## src/rtl/reg_file_pkg.sv

```systemverilog
// Shared types and helpers for the multi-port register file.
// The clear FSM encoding, default sizes and write-port priority select live here.
package reg_file_pkg;

   typedef enum logic {
      CLEAR = 1'b0,
      IDLE  = 1'b1
   } clr_state_t;

   localparam int DEF_ADDR_WIDTH    = 4;
   localparam int DEF_DATA_WIDTH    = 16;
   localparam int DEF_REG_FILE_SIZE = 16;
   localparam int DEF_NUM_RD        = 2;
   localparam int DEF_NUM_WR        = 2;

   // Widest write-port set the priority select can arbitrate.
   localparam int MAX_WR_PORTS = 8;

   // Highest-index asserted hit wins; -1 when no port hits.
   function automatic int prio_sel(input logic [MAX_WR_PORTS-1:0] hits);
      int sel;
      sel = -1;
      for (int k = 0; k < MAX_WR_PORTS; k++) begin
         if (hits[k]) sel = k;
      end
      return sel;
   endfunction

endpackage

```

## src/rtl/reg_file_scoreboard.sv

```systemverilog
// Pending-write bit per register: reservation sets, write clears, flush zeroes all.
// A reservation in the same cycle as a write to that register keeps the bit set.
module reg_file_scoreboard
   import reg_file_pkg::*;
#(
   parameter int ADDR_WIDTH    = DEF_ADDR_WIDTH,
   parameter int REG_FILE_SIZE = DEF_REG_FILE_SIZE,
   parameter int NUM_RD        = DEF_NUM_RD
) (
   input  logic                         clk,
   input  logic                         rst,
   input  logic                         flush_i,
   input  logic                         rsv_en_i,
   input  logic [ADDR_WIDTH-1:0]        rsv_addr_i,
   input  logic [REG_FILE_SIZE-1:0]     wr_clr_i,
   input  logic [NUM_RD*ADDR_WIDTH-1:0] lk_addr_i,
   output logic [NUM_RD-1:0]            lk_pend_o
);

   localparam logic [ADDR_WIDTH:0] SIZE_L = (ADDR_WIDTH+1)'(REG_FILE_SIZE);

   logic [REG_FILE_SIZE-1:0] pend_q;
   logic [REG_FILE_SIZE-1:0] pend_d;

   always_comb begin
      pend_d = pend_q & ~wr_clr_i;
      if (rsv_en_i) pend_d[rsv_addr_i] = 1'b1;
      if (flush_i)  pend_d = '0;
   end

   always_ff @(posedge clk or negedge rst) begin
      if (!rst) pend_q <= '0;
      else      pend_q <= pend_d;
   end

   for (genvar i = 0; i < NUM_RD; i++) begin : g_lk
      logic [ADDR_WIDTH-1:0] a;
      assign a            = lk_addr_i[i*ADDR_WIDTH +: ADDR_WIDTH];
      assign lk_pend_o[i] = ({1'b0, a} < SIZE_L) ? pend_q[a] : 1'b0;
   end

endmodule

```

## src/rtl/reg_file_mp.sv

```systemverilog
// Multi-port register file with pending-bit scoreboard and sequential clear FSM.
// Optional same-cycle write-to-read forwarding when REG_FILE_BYPASS_EN is defined.
module reg_file_mp
   import reg_file_pkg::*;
#(
   parameter int ADDR_WIDTH    = DEF_ADDR_WIDTH,
   parameter int DATA_WIDTH    = DEF_DATA_WIDTH,
   parameter int REG_FILE_SIZE = DEF_REG_FILE_SIZE,
   parameter int NUM_RD        = DEF_NUM_RD,
   parameter int NUM_WR        = DEF_NUM_WR,
   parameter int ZERO_REG      = 1
) (
   input  logic                         clk,
   input  logic                         rst,
   input  logic                         clr_req,
   output logic                         busy,
   output logic                         dbg_state,
   input  logic [NUM_RD*ADDR_WIDTH-1:0] reg_r_addr,
   output logic [NUM_RD*DATA_WIDTH-1:0] reg_r_data,
   output logic [NUM_RD-1:0]            reg_r_pend,
   input  logic [NUM_WR*ADDR_WIDTH-1:0] reg_w_addr,
   input  logic [NUM_WR*DATA_WIDTH-1:0] reg_w_data,
   input  logic [NUM_WR-1:0]            reg_w_en,
   input  logic [ADDR_WIDTH-1:0]        rsv_addr,
   input  logic                         rsv_en
);

   localparam logic [ADDR_WIDTH:0]   SIZE_L   = (ADDR_WIDTH+1)'(REG_FILE_SIZE);
   localparam logic [ADDR_WIDTH-1:0] LAST_IDX = ADDR_WIDTH'(REG_FILE_SIZE-1);

   // Addresses that exist and are not the hardwired zero register.
   function automatic logic addr_ok(input logic [ADDR_WIDTH-1:0] a);
      return ({1'b0, a} < SIZE_L) && !((ZERO_REG != 0) && (a == '0));
   endfunction

   clr_state_t            state_q, state_d;
   logic [ADDR_WIDTH-1:0] idx_q, idx_d;
   logic                  flush;

   always_ff @(posedge clk or negedge rst) begin
      if (!rst) begin
         state_q <= CLEAR;
         idx_q   <= '0;
      end else begin
         state_q <= state_d;
         idx_q   <= idx_d;
      end
   end

   always_comb begin
      state_d = state_q;
      idx_d   = idx_q;
      busy    = 1'b0;
      flush   = 1'b0;
      case (state_q)
         CLEAR: begin
            busy  = 1'b1;
            idx_d = idx_q + 1'b1;
            if (idx_q == LAST_IDX) begin
               state_d = IDLE;
               idx_d   = '0;
            end
         end
         IDLE: begin
            if (clr_req) begin
               state_d = CLEAR;
               idx_d   = '0;
               flush   = 1'b1;
            end
         end
         default: state_d = CLEAR;
      endcase
   end

   assign dbg_state = state_q;

   logic [ADDR_WIDTH-1:0]    wa [NUM_WR];
   logic [DATA_WIDTH-1:0]    wd [NUM_WR];
   logic [NUM_WR-1:0]        wr_ok;
   logic [REG_FILE_SIZE-1:0] wr_clr;
   logic                     rsv_ok;
   logic [NUM_RD-1:0]        sb_pend;

   for (genvar j = 0; j < NUM_WR; j++) begin : g_wr
      assign wa[j]    = reg_w_addr[j*ADDR_WIDTH +: ADDR_WIDTH];
      assign wd[j]    = reg_w_data[j*DATA_WIDTH +: DATA_WIDTH];
      assign wr_ok[j] = !busy && reg_w_en[j] && addr_ok(wa[j]);
   end

   assign rsv_ok = !busy && rsv_en && addr_ok(rsv_addr);

   always_comb begin
      wr_clr = '0;
      for (int j = 0; j < NUM_WR; j++) begin
         if (wr_ok[j]) wr_clr[wa[j]] = 1'b1;
      end
   end

   logic [DATA_WIDTH-1:0] mem_q [REG_FILE_SIZE];
   logic [DATA_WIDTH-1:0] mem_d [REG_FILE_SIZE];

   // Ascending port loop lets the highest-index write to an entry win.
   always_comb begin
      mem_d = mem_q;
      if (busy) mem_d[idx_q] = '0;
      for (int j = 0; j < NUM_WR; j++) begin
         if (wr_ok[j]) mem_d[wa[j]] = wd[j];
      end
   end

   always_ff @(posedge clk) begin
      mem_q <= mem_d;
   end

   reg_file_scoreboard #(
      .ADDR_WIDTH    (ADDR_WIDTH),
      .REG_FILE_SIZE (REG_FILE_SIZE),
      .NUM_RD        (NUM_RD)
   ) u_sb (
      .clk        (clk),
      .rst        (rst),
      .flush_i    (flush),
      .rsv_en_i   (rsv_ok),
      .rsv_addr_i (rsv_addr),
      .wr_clr_i   (wr_clr),
      .lk_addr_i  (reg_r_addr),
      .lk_pend_o  (sb_pend)
   );

   for (genvar i = 0; i < NUM_RD; i++) begin : g_rd
      logic [ADDR_WIDTH-1:0] ra;
      logic [DATA_WIDTH-1:0] rdata;
      logic                  rpend;
`ifdef REG_FILE_BYPASS_EN
      logic [MAX_WR_PORTS-1:0] hits;
      int                      sel;
`endif
      assign ra = reg_r_addr[i*ADDR_WIDTH +: ADDR_WIDTH];

      always_comb begin
         rdata = '0;
         rpend = 1'b0;
`ifdef REG_FILE_BYPASS_EN
         hits  = '0;
         for (int j = 0; j < NUM_WR; j++) hits[j] = wr_ok[j] && (wa[j] == ra);
         sel   = prio_sel(hits);
`endif
         if (!busy && addr_ok(ra)) begin
            rdata = mem_q[ra];
            rpend = sb_pend[i];
`ifdef REG_FILE_BYPASS_EN
            if (sel >= 0) begin
               rdata = wd[sel];
               rpend = rsv_ok && (rsv_addr == ra);
            end
`endif
         end
      end

      assign reg_r_data[i*DATA_WIDTH +: DATA_WIDTH] = rdata;
      assign reg_r_pend[i]                          = rpend;
   end

endmodule

```

## config.mk

```make
export PLATFORM = ihp-sg13g2
export DESIGN_NAME = reg_file_mp
export DESIGN_NICKNAME = d
export VERILOG_FILES = /design/src/rtl/reg_file_pkg.sv /design/src/rtl/reg_file_scoreboard.sv /design/src/rtl/reg_file_mp.sv
export SDC_FILE = /design/constraint.sdc
export NUM_CORES = 1
export LEC_CHECK = 0
export ABC_AREA = 1
export ABC_CLOCK_PERIOD_IN_PS = 1900
export BUFFER_PORTS_ARGS = -buffer_cell sg13g2_buf_2
export CORE_MARGIN = 20
export CORE_UTILIZATION = 40
export DETAILED_ROUTE_END_ITERATION = 8
export PLACE_DENSITY = 0.6
export SLEW_MARGIN = 5
export SYNTH_ARGS = -nofsm -noshare
export SYNTH_HDL_FRONTEND = slang
export SYNTH_SLANG_ARGS = --single-unit
export TNS_END_PERCENT = 30
```

## constraint.sdc

```tcl
create_clock -name clk -period 1.9 [get_ports clk]
set_input_delay 0.095 -clock clk [delete_from_list [all_inputs] [get_ports clk]]
set_output_delay 0.095 -clock clk [all_outputs]
set_load 0.05 [all_outputs]
```

After elaboration in Yosys (flattened, before gate mapping)
Index checks and enable logic that the tools add are counted.
{"block": "word_totals", "inputBits": 58, "reg_bits": 277, "output_inout_bits": 36}
{"block": "classes", "n_bitwise": 12, "n_mux": 44, "eq_ne": 2, "order_cmp": 16, "reduce_logical": 24, "n_addsub": 1}
{"cell": "256-bit two-way mux", "count": 3}
{"cell": "256-bit bitwise mux", "count": 2}
{"cell": "256-bit bitwise AND", "count": 1}
{"cell": "256-bit NOT", "count": 1}
{"cell": "16-bit two-way mux", "count": 13}
{"cell": "16-bit demux with 4-bit select", "count": 3}
{"cell": "16-bit binary-select mux with 4-bit select", "count": 2}
{"cell": "16-bit OR", "count": 2}
{"cell": "5-bit >= comparator (second input constant)", "count": 5}
{"cell": "4-bit by 5-bit less-than comparator with 1-bit output (second input constant)", "count": 5}
{"cell": "4-bit NOT with 5-bit output", "count": 5}
{"cell": "4-bit zero test", "count": 5}
{"cell": "16-bit bitwise AND", "count": 1}
{"cell": "16-bit NOT", "count": 1}
{"cell": "5-bit by 1-bit less-than comparator with 1-bit output (second input constant)", "count": 3}
{"cell": "1-bit logical AND", "count": 14}
{"cell": "1-bit demux with 4-bit select", "count": 3}
{"cell": "4-bit by 1-bit >= comparator with 1-bit output (second input constant)", "count": 3}
{"cell": "1-bit two-way mux", "count": 12}
{"cell": "1-bit binary-select mux with 4-bit select", "count": 2}
{"cell": "4-bit two-way mux", "count": 2}
{"cell": "4-bit one-hot mux with 2 select lines", "count": 1}
{"cell": "1-bit zero test", "count": 5}
{"cell": "4-bit by 1-bit adder with 4-bit output (second input constant)", "count": 1}
{"cell": "4 further kinds", "count": 4}

Longest topological paths before layout
Gate-level depths: netlist (run 1).
{"block": "logic_depth", "ltp_word": 12, "mapped_depth": 11, "ltp_nobuf": 9}

Hierarchy
A second synthesis (run 1) with hierarchy kept.
{"block": "hier_totals", "cells_unflattened": 2987, "area_unflattened_um2": 36453.6}
{"module": "reg_file_mp", "n_inst": 1, "area_per_inst_um2": 34441.9, "cells_per_inst": 2831}
{"module": "reg_file_scoreboard", "n_inst": 1, "area_per_inst_um2": 2011.7, "cells_per_inst": 156}

Least setup slack after synthesis (run 1)
OpenSTA, ideal clock, no wires.
{"block": "synth_timing", "kind": "flip-flop to output port", "startpoint": "register state_q, in the netlist dbg_state", "endpoint": "output reg_r_data[18]", "stages_incl_launch_ff": 7, "t_arrival_ns": 1.195, "path_slack_ns": 0.610, "required_ns": 1.805, "n_path_buf": 2, "path_cell_list": "dfrbpq_1 > buf_16 > inv_4 > a21oi_2 > buf_8 > nand3_1 > nor2_1"}
{"block": "synth_via", "elab_chain_cells": 2}
{"element": "from (decl)", "line": "reg_file_mp.sv:36", "source": "clr_state_t state_q, state_d;"}
{"element": "from (signal assigned)", "line": "reg_file_mp.sv:45", "source": "state_q <= state_d;"}
{"element": "1-bit logical AND", "line": "reg_file_mp.sv:148", "source": "if (!busy && addr_ok(ra)) begin"}
{"element": "16-bit two-way mux", "line": "reg_file_mp.sv:148"}
{"element": "to (decl)", "line": "reg_file_mp.sv:19", "source": "output logic [NUM_RD*DATA_WIDTH-1:0] reg_r_data,"}
Every way passes these cells.

==> results of run 1 <==
-- logic make-up after synthesis --
kind of cell,after synthesis
AO/OA/AOI/OAI,769
buffers and inverters,525
flip-flops,277
other,1
AND/OR/NAND/NOR,1123
-- per-layer routing --
layer	track usage, %	vias up	wire [µm]
Metal5	0	-	48
Metal2	24.8	9277	47700
Metal4	0.455	10	5770
Metal3	17.9	823	46400
Metal1	-	10077	-
-- registers in the layout, summed over array words and instances (netlist names) --
register and flops:
idx_q 4, dbg_state 1, u_sb.pend_q 16, mem_q 256
-- cells in the mapped netlist --
cell	n	area share [%]
nor2_2	10	0.29
a21oi_1	276	6.7
nor2b_2	4	0.14
inv_1	191	2.8
nor4_1	1	0.029
buf_8	74	4.7
inv_4	16	0.46
o21ai_1	112	2.7
tiehi	1	0.019
buf_16	20	2.4
inv_8	5	0.24
dlygate4sd2_1	10	0.39
dfrbpq_1	277	36
nand2_2	28	0.81
a22oi_1	268	7.7
inv_2	17	0.33
buf_1	38	0.73
nand2b_1	34	0.82
nand2_1	404	7.8
nor3_2	4	0.17
buf_4	93	3.6
nor2_1	206	4.0
nor3_1	3	0.073
inv_16	8	0.73
nand3_1	352	8.5
nor2b_1	50	1.2
a21oi_2	113	4.4
buf_2	53	1.3
nand4_1	8	0.23
nand3b_1	19	0.64
-- power by group through the flow --
stage	clock [mW]	combinational [mW]	sequential (mW)
2_1_floorplan	0	3.72	11.5
3_5_place_dp	0	4.68	11.9
5_1_grt	5.94	5.30	12.0
3_3_place_gp	0	4.60	11.8
4_1_cts	5.74	4.71	11.8
6_report	5.71	4.78	11.8
-- tightest hold or removal path, cell delays in order --
cell     delay (ns)
buf_2          0.06
inv_2          0.09
o21ai_1        0.08
-- per-stage QoR --
step,power [mW],util (%),hold slack [ns]
4_1_cts,22.3,43.8,0.0245
3_5_place_dp,16.6,41.4,0.295
3_3_place_gp,16.4,41.4,0.293
2_1_floorplan,15.2,-,0.192
6_report,22.3,43.8,0.0825
5_1_grt,23.2,43.8,0.0356
-- area by class of cell --
class,instances,share of cell area (%)
timing repair buffer,480,9.37
tie,256,4.58
inverter,237,4.20
clock buffer,50,5.54
sequential,277,33.5
multi-input combinational,1892,42.8
-- worst paths after layout --
| kind | startpoint | end | slack [ns] | cells past startpoint |
|---|---|---|---|---|
| min in group asynchronous | rst | idx_q[1] | 0.43 | 2 |
| min | reg_w_data[28] | mem_q[76] | 0.08 | 3 |
| max in group asynchronous | rst | u_sb.pend_q[13] | 1.16 | 3 |
| min reg2reg | mem_q[248] | mem_q[248] | 0.30 | 2 |
| max reg2reg | dbg_state | mem_q[9] | 0.19 | 7 |
| max | dbg_state | mem_q[9] | 0.19 | 7 |
-- placed cells by master, fill, tap and decap left out, types with 34 or more instances in the layout --
cell	Yosys	final
nand2_1	404	404
nand3_1	352	352
buf_1	38	341
dfrbpq_1	277	277
a21oi_1	276	276
a22oi_1	268	268
tiehi	1	256
nor2_1	206	206
inv_1	191	191
buf_2	53	130
a21oi_2	113	113
o21ai_1	112	112
nor2b_1	50	50
buf_16	20	49
nand2b_1	34	34
==> reports/summary.txt, run 1 <==
Post-CTS Repair Setup Buffers: 0
DP HPWL: 83500 µm
Synth warnings: 1
PostCTS Resize Cnt: 0
CTS buffer count: 44
Die ar.: 0.120 mm²
CP Launch Type: flop
Setup ws final: 0.186 ns
Place WS: 0.215 ns
Row Count: 80
Critical-path top delay cell: dfrbpq_1
Post-Route Setup TNS: 0 ns
Final nets: 3246
Area of the multi-input gates: 0.0174 mm²
Worst rel slew slack: 83.4%
# H-tree levels: 3
Global-route usage over all layers: 10.6%
Sw frac: 26.4%
Critical Path RT: 2.04 ns
Gpl congestion: 0.533
Antenna cells: 0
Crit Path Category: reg -> reg
Crit-path leading delay family: simple AND/OR/NAND/NOR gates
PortBufs: 93
Int Pwr: 16.4 mW
Placed cell area: 0.0382 mm²
Initial antenna violation count: 0
Distinct cells, synth: 30
Combinational share of power: 21.4%
Vias/cell: 6.32
Final wirelength: 99900 µm
Drt pass-1 iters: 5
Worst Max-Slew Pin Slew: 0.416 ns
Layout cell share with drive strength beyond 1: 12.2%
# hold bufs at CTS: 3
Area grow syn2layout: 7.97%
# fillers: 5891
Post-synthesis simple-gate area fraction: 24.7%
FF+latch count, synth: 277
Power Dens Cells: 551 mW/mm²
Clk pwr share: 25.6%
Initial core utilization: 40.6%
Fin cells: 3192
Post-Layout Inst Area: 0.0405 mm²
Crit-path max FO: 8
Die Span Y: 346 µm
Largest family of logic cells by synthesized area: simple AND/OR/NAND/NOR gates
Arr. time, crit path: 1.85 ns
P_sw: 5.89 mW
Vias in the first global route: 19718
Cell Area, Synth: 0.0375 mm²
Endpoints failing setup: 0
Worst path bufs/invs: 2
Routed via count: 20187
Clock buffer depth: 3
Maximum clock frequency: 583 MHz
RSZ-0062 raised after global routing: no
Fraction of power consumed by sequential logic: 53.0%
Die width: 346 µm
CTS tree: built
GRT overflow: 0
Avg Cell Area, Syn: 13.9 µm²
Xor and xnor area share after synthesis: 0%
Multiplexer area fraction after synthesis: 0%
Tap Cells: 0
DR WL/cell: 31.3 µm
Worst-skew pair later-pin latency: 0.28 ns
Sequential area share after synthesis: 36.2%
Clock transition at path regs: 0.03 ns
First-pass GRT wire length: 149000 µm
Status: completed
Placed cell count: 3139
Largest net degree at the start of global routing: 9
Worst Clk Skew: 0.0113 ns
CTS Root Cell: buf_16
Register area: 0.0136 mm²
Residual DRC count: 0
P_leak: 3400 nW
Slew Limit Fails: 0
Fin crit share: 90.2%
Min Tclk post-route: 1.71 ns
Hold crit path type: in -> reg
Crit-path cells: nand3_1 > nor2_2 > nand2_2 > inv_16 > buf_1 > a21oi_2 > a22oi_1
Core area: 0.0925 mm²
Peak supply drop: 9.26 mV
Hold Vio Cnt, Final: 0
Max-fanout violation count: 0
Ports: 94
Post-synthesis compound-gate area fraction: 21.5%
Iter 0 DRT Violations: 1281
Max-Cap Viols: 0
Antenna Nets Post-Route: 0
Max stage delay on crit path: 0.33 ns
Worst Setup End Kind: flop
Clock sink count: 277
Post-Synthesis Cells: 2695
Power figures use the tool's default switching activity.
==> inputs of run 2 (changes only) <==
--- a/config.mk
+++ b/config.mk
@@ -6,12 +6,14 @@
 export NUM_CORES = 1
 export LEC_CHECK = 0
 export ABC_AREA = 1
-export ABC_CLOCK_PERIOD_IN_PS = 1900
+export ABC_CLOCK_PERIOD_IN_PS = 1700
 export BUFFER_PORTS_ARGS = -buffer_cell sg13g2_buf_2
+export CELL_PAD_IN_SITES_DETAIL_PLACEMENT = 1
+export CELL_PAD_IN_SITES_GLOBAL_PLACEMENT = 1
 export CORE_MARGIN = 20
 export CORE_UTILIZATION = 40
 export DETAILED_ROUTE_END_ITERATION = 8
-export PLACE_DENSITY = 0.6
+export PLACE_DENSITY = 0.73
 export SLEW_MARGIN = 5
 export SYNTH_ARGS = -nofsm -noshare
 export SYNTH_HDL_FRONTEND = slang
==> constraint.sdc (replaced) <==
create_clock -name clk -period 1.7 [get_ports clk]
set_input_delay 0.085 -clock clk [delete_from_list [all_inputs] [get_ports clk]]
set_output_delay 0.085 -clock clk [all_outputs]
set_load 0.05 [all_outputs]
==> run 2 against run 1 <==
  * Wire length rose by 7.9%
  * Highest routed layer unchanged
  * Register-to-register slack barely moved
  * Hold slack got worse by 0.025 ns
==> reports/summary.txt, run 2 (synthesis gave the netlist of run 1 again) <==
Row Count: 80 (unchanged)
Worst-skew pair later-pin latency: 0.29 ns (about the same)
First-pass GRT wire length: 160000 µm (+7.8%)
Hold crit path type: in -> async
Int Pwr: 18.5 mW (+12%)
Wire length on Metal4: 4240 µm (-27%)
PortBufs: 93 (unchanged)
Tap Cells: 0 (unchanged)
Initial core utilization: 40.6% (unchanged)
GRT overflow: 0 (unchanged)
DP HPWL: 89500 µm (+7.1%)
Ports: 94 (unchanged)
Worst Clk Skew: 0.00945 ns (-0.00184 ns)
Global-route usage over all layers: 11.5% (+0.84 points)
Min Tclk post-route: 1.55 ns
Routed via count: 20347 (+0.79%)
Combinational share of power: 22.0% (+0.6 points)
Drt pass-1 iters: 6 (+1)
Final wirelength: 108000 µm (+7.9%)
CTS Root Cell: buf_16
Iter 0 DRT Violations: 1354 (+5.7%)
Worst Setup End Kind: output port
Peak supply drop: 27.7 mV (+200%)
Die Span Y: 346 µm (unchanged)
# H-tree levels: 3 (unchanged)
Crit Path Category: in -> out
Metal2 Wirelength: 56200 µm (+18%)
Endpoints failing setup: 0 (unchanged)
Slew Limit Fails: 0 (unchanged)
Area grow syn2layout: 9.33%
Residual DRC count: 0 (unchanged)
Fin crit share: 91.4%
CTS tree: built
Clk pwr share: 25.7% (about the same)
Biggest register: mem_q
Maximum clock frequency: 643 MHz
Initial antenna violation count: 0 (unchanged)
Status: completed
Worst Max-Slew Pin Slew: 0.366 ns (-0.0500 ns)
Max-Cap Viols: 0 (unchanged)
Arr. time, crit path: 1.47 ns (-0.38 ns)
Final nets: 3260 (+0.43%)
WL Metal3: 47400 µm (+2.0%)
CP Launch Type: input pin
Hold Vio Cnt, Final: 0 (unchanged)
Gpl congestion: 0.525 (-1.6%)
Max-fanout violation count: 0 (unchanged)
Core area: 0.0925 mm² (unchanged)
Post-Route Setup TNS: 0 ns (unchanged)
Layout cell share with drive strength beyond 1: 14.5% (+2.3 points)
Clock buffer depth: 3 (unchanged)
Sw frac: 27.0% (+0.65 points)
Worst rel slew slack: 85.4% (+2.0 points)
Crit-path max FO: 8 (unchanged)
Die ar.: 0.120 mm² (unchanged)
Max FFs per register: 256 (unchanged)
P_sw: 6.83 mW (+16%)
Largest net degree at the start of global routing: 9 (unchanged)
Place WS: 0.0446 ns (-0.171 ns)
Fraction of power consumed by sequential logic: 52.4% (-0.6 points)
Antenna cells: 0 (unchanged)
Setup ws final: 0.146 ns (-0.0395 ns)
CTS buffer count: 44 (unchanged)
Antenna Nets Post-Route: 0 (unchanged)
Die width: 346 µm (unchanged)
RSZ-0062 raised after global routing: no
Largest regs: mem_q x256, u_sb.pend_q x16, idx_q x4
Power Dens Cells: 616 mW/mm² (+12%)
Critical Path RT: 1.62 ns (-0.42 ns)
Vias/cell: 6.35 (+0.35%)
Clock sink count: 277 (unchanged)
Clock transition at path regs: 0.03 ns (about the same)
Vias in the first global route: 20764 (+5.3%)
Commonest non-fill, non-tap cells in the layout: 403 x nand2_1, 352 x nand3_1, 284 x buf_1
DR WL/cell: 33.6 µm (+7.4%)
P_leak: 3090 nW (-9.3%)
Commonest non-fill, non-tap cell in the layout: nand2_1
[run 2: cell type report]
type	count	area [µm²]
fill	6872	51400
timing repair buffer	494	4300
multi-input combinational	1892	17400
sequential	277	13600
inverter	237	1700
clock buffer	50	2250
tie	256	1860
[run 2: per-layer routing]
layer   up-vias  part of all wire [%]  track usage [%]
Metal1    10116                     -                -
Metal2     9653                    52             28.4
Metal3      572                    44             18.2
Metal4        6                   3.9            0.455
Metal5        -                 0.046                0
[run 2: repair_timing]
item / in CTS / in global routing
hold endpoints to repair: 3 / 0
pin swaps: 1 / 4
hold buffers: 2 / 0
resized for setup: 1 / 8
setup endpoints to repair: 1 / 35
setup buffers: 0 / 3
[run 2: power groups by stage]
stage / registers (mW) / logic (mW) / clock network (mW)
finish: 13.2 / 5.55 / 6.49
floorplan: 12.8 / 4.16 / 0
global route: 13.4 / 6.16 / 6.70
global placement: 13.2 / 5.17 / 0
CTS: 13.2 / 5.46 / 6.47
detailed placement: 13.3 / 5.42 / 0
[run 2: worst max-delay path: stages]
cell and delay [ns]:
buf_2 0.12, inv_4 0.07, nand2_1 0.20, buf_4 0.17, buf_1 0.13, a21oi_1 0.15, nor2_1 0.09, nand2_1 0.05
nand2_1 0.06, a21oi_1 0.15, buf_2 0.19
[run 2: final timing paths]
kind                                      from         endpoint  slack, ns  cells past startpoint
worst min-delay path                       rst         idx_q[3]       0.06                      1
min in group clk                reg_w_data[28]        mem_q[76]       0.06                      3
worst max register to register       dbg_state        mem_q[10]       0.19                      8
max in group asynchronous                  rst  u_sb.pend_q[11]       1.32                      2
worst max-delay path             reg_r_addr[1]    reg_r_data[1]       0.15                     11
worst min register to register      mem_q[244]       mem_q[244]       0.29                      2
[run 2: through the flow]
| step | instance area [µm²] | util, % | hold slack [ns] | instances | power, mW |
|---|---|---|---|---|---|
| 3_5_place_dp | 38700 | 41.8 | 0.285 | 3151 | 18.7 |
| 2_1_floorplan | 39400 | - | 0.182 | 2950 | 17.0 |
| 3_3_place_gp | 38700 | 41.8 | 0.280 | 3151 | 18.4 |
| 4_1_cts | 41000 | 44.3 | 0.00473 | 3203 | 25.2 |
| 6_report | 41000 | 44.4 | 0.0575 | 3206 | 25.3 |
| 5_1_grt | 41000 | 44.4 | 0.0126 | 3206 | 26.3 |
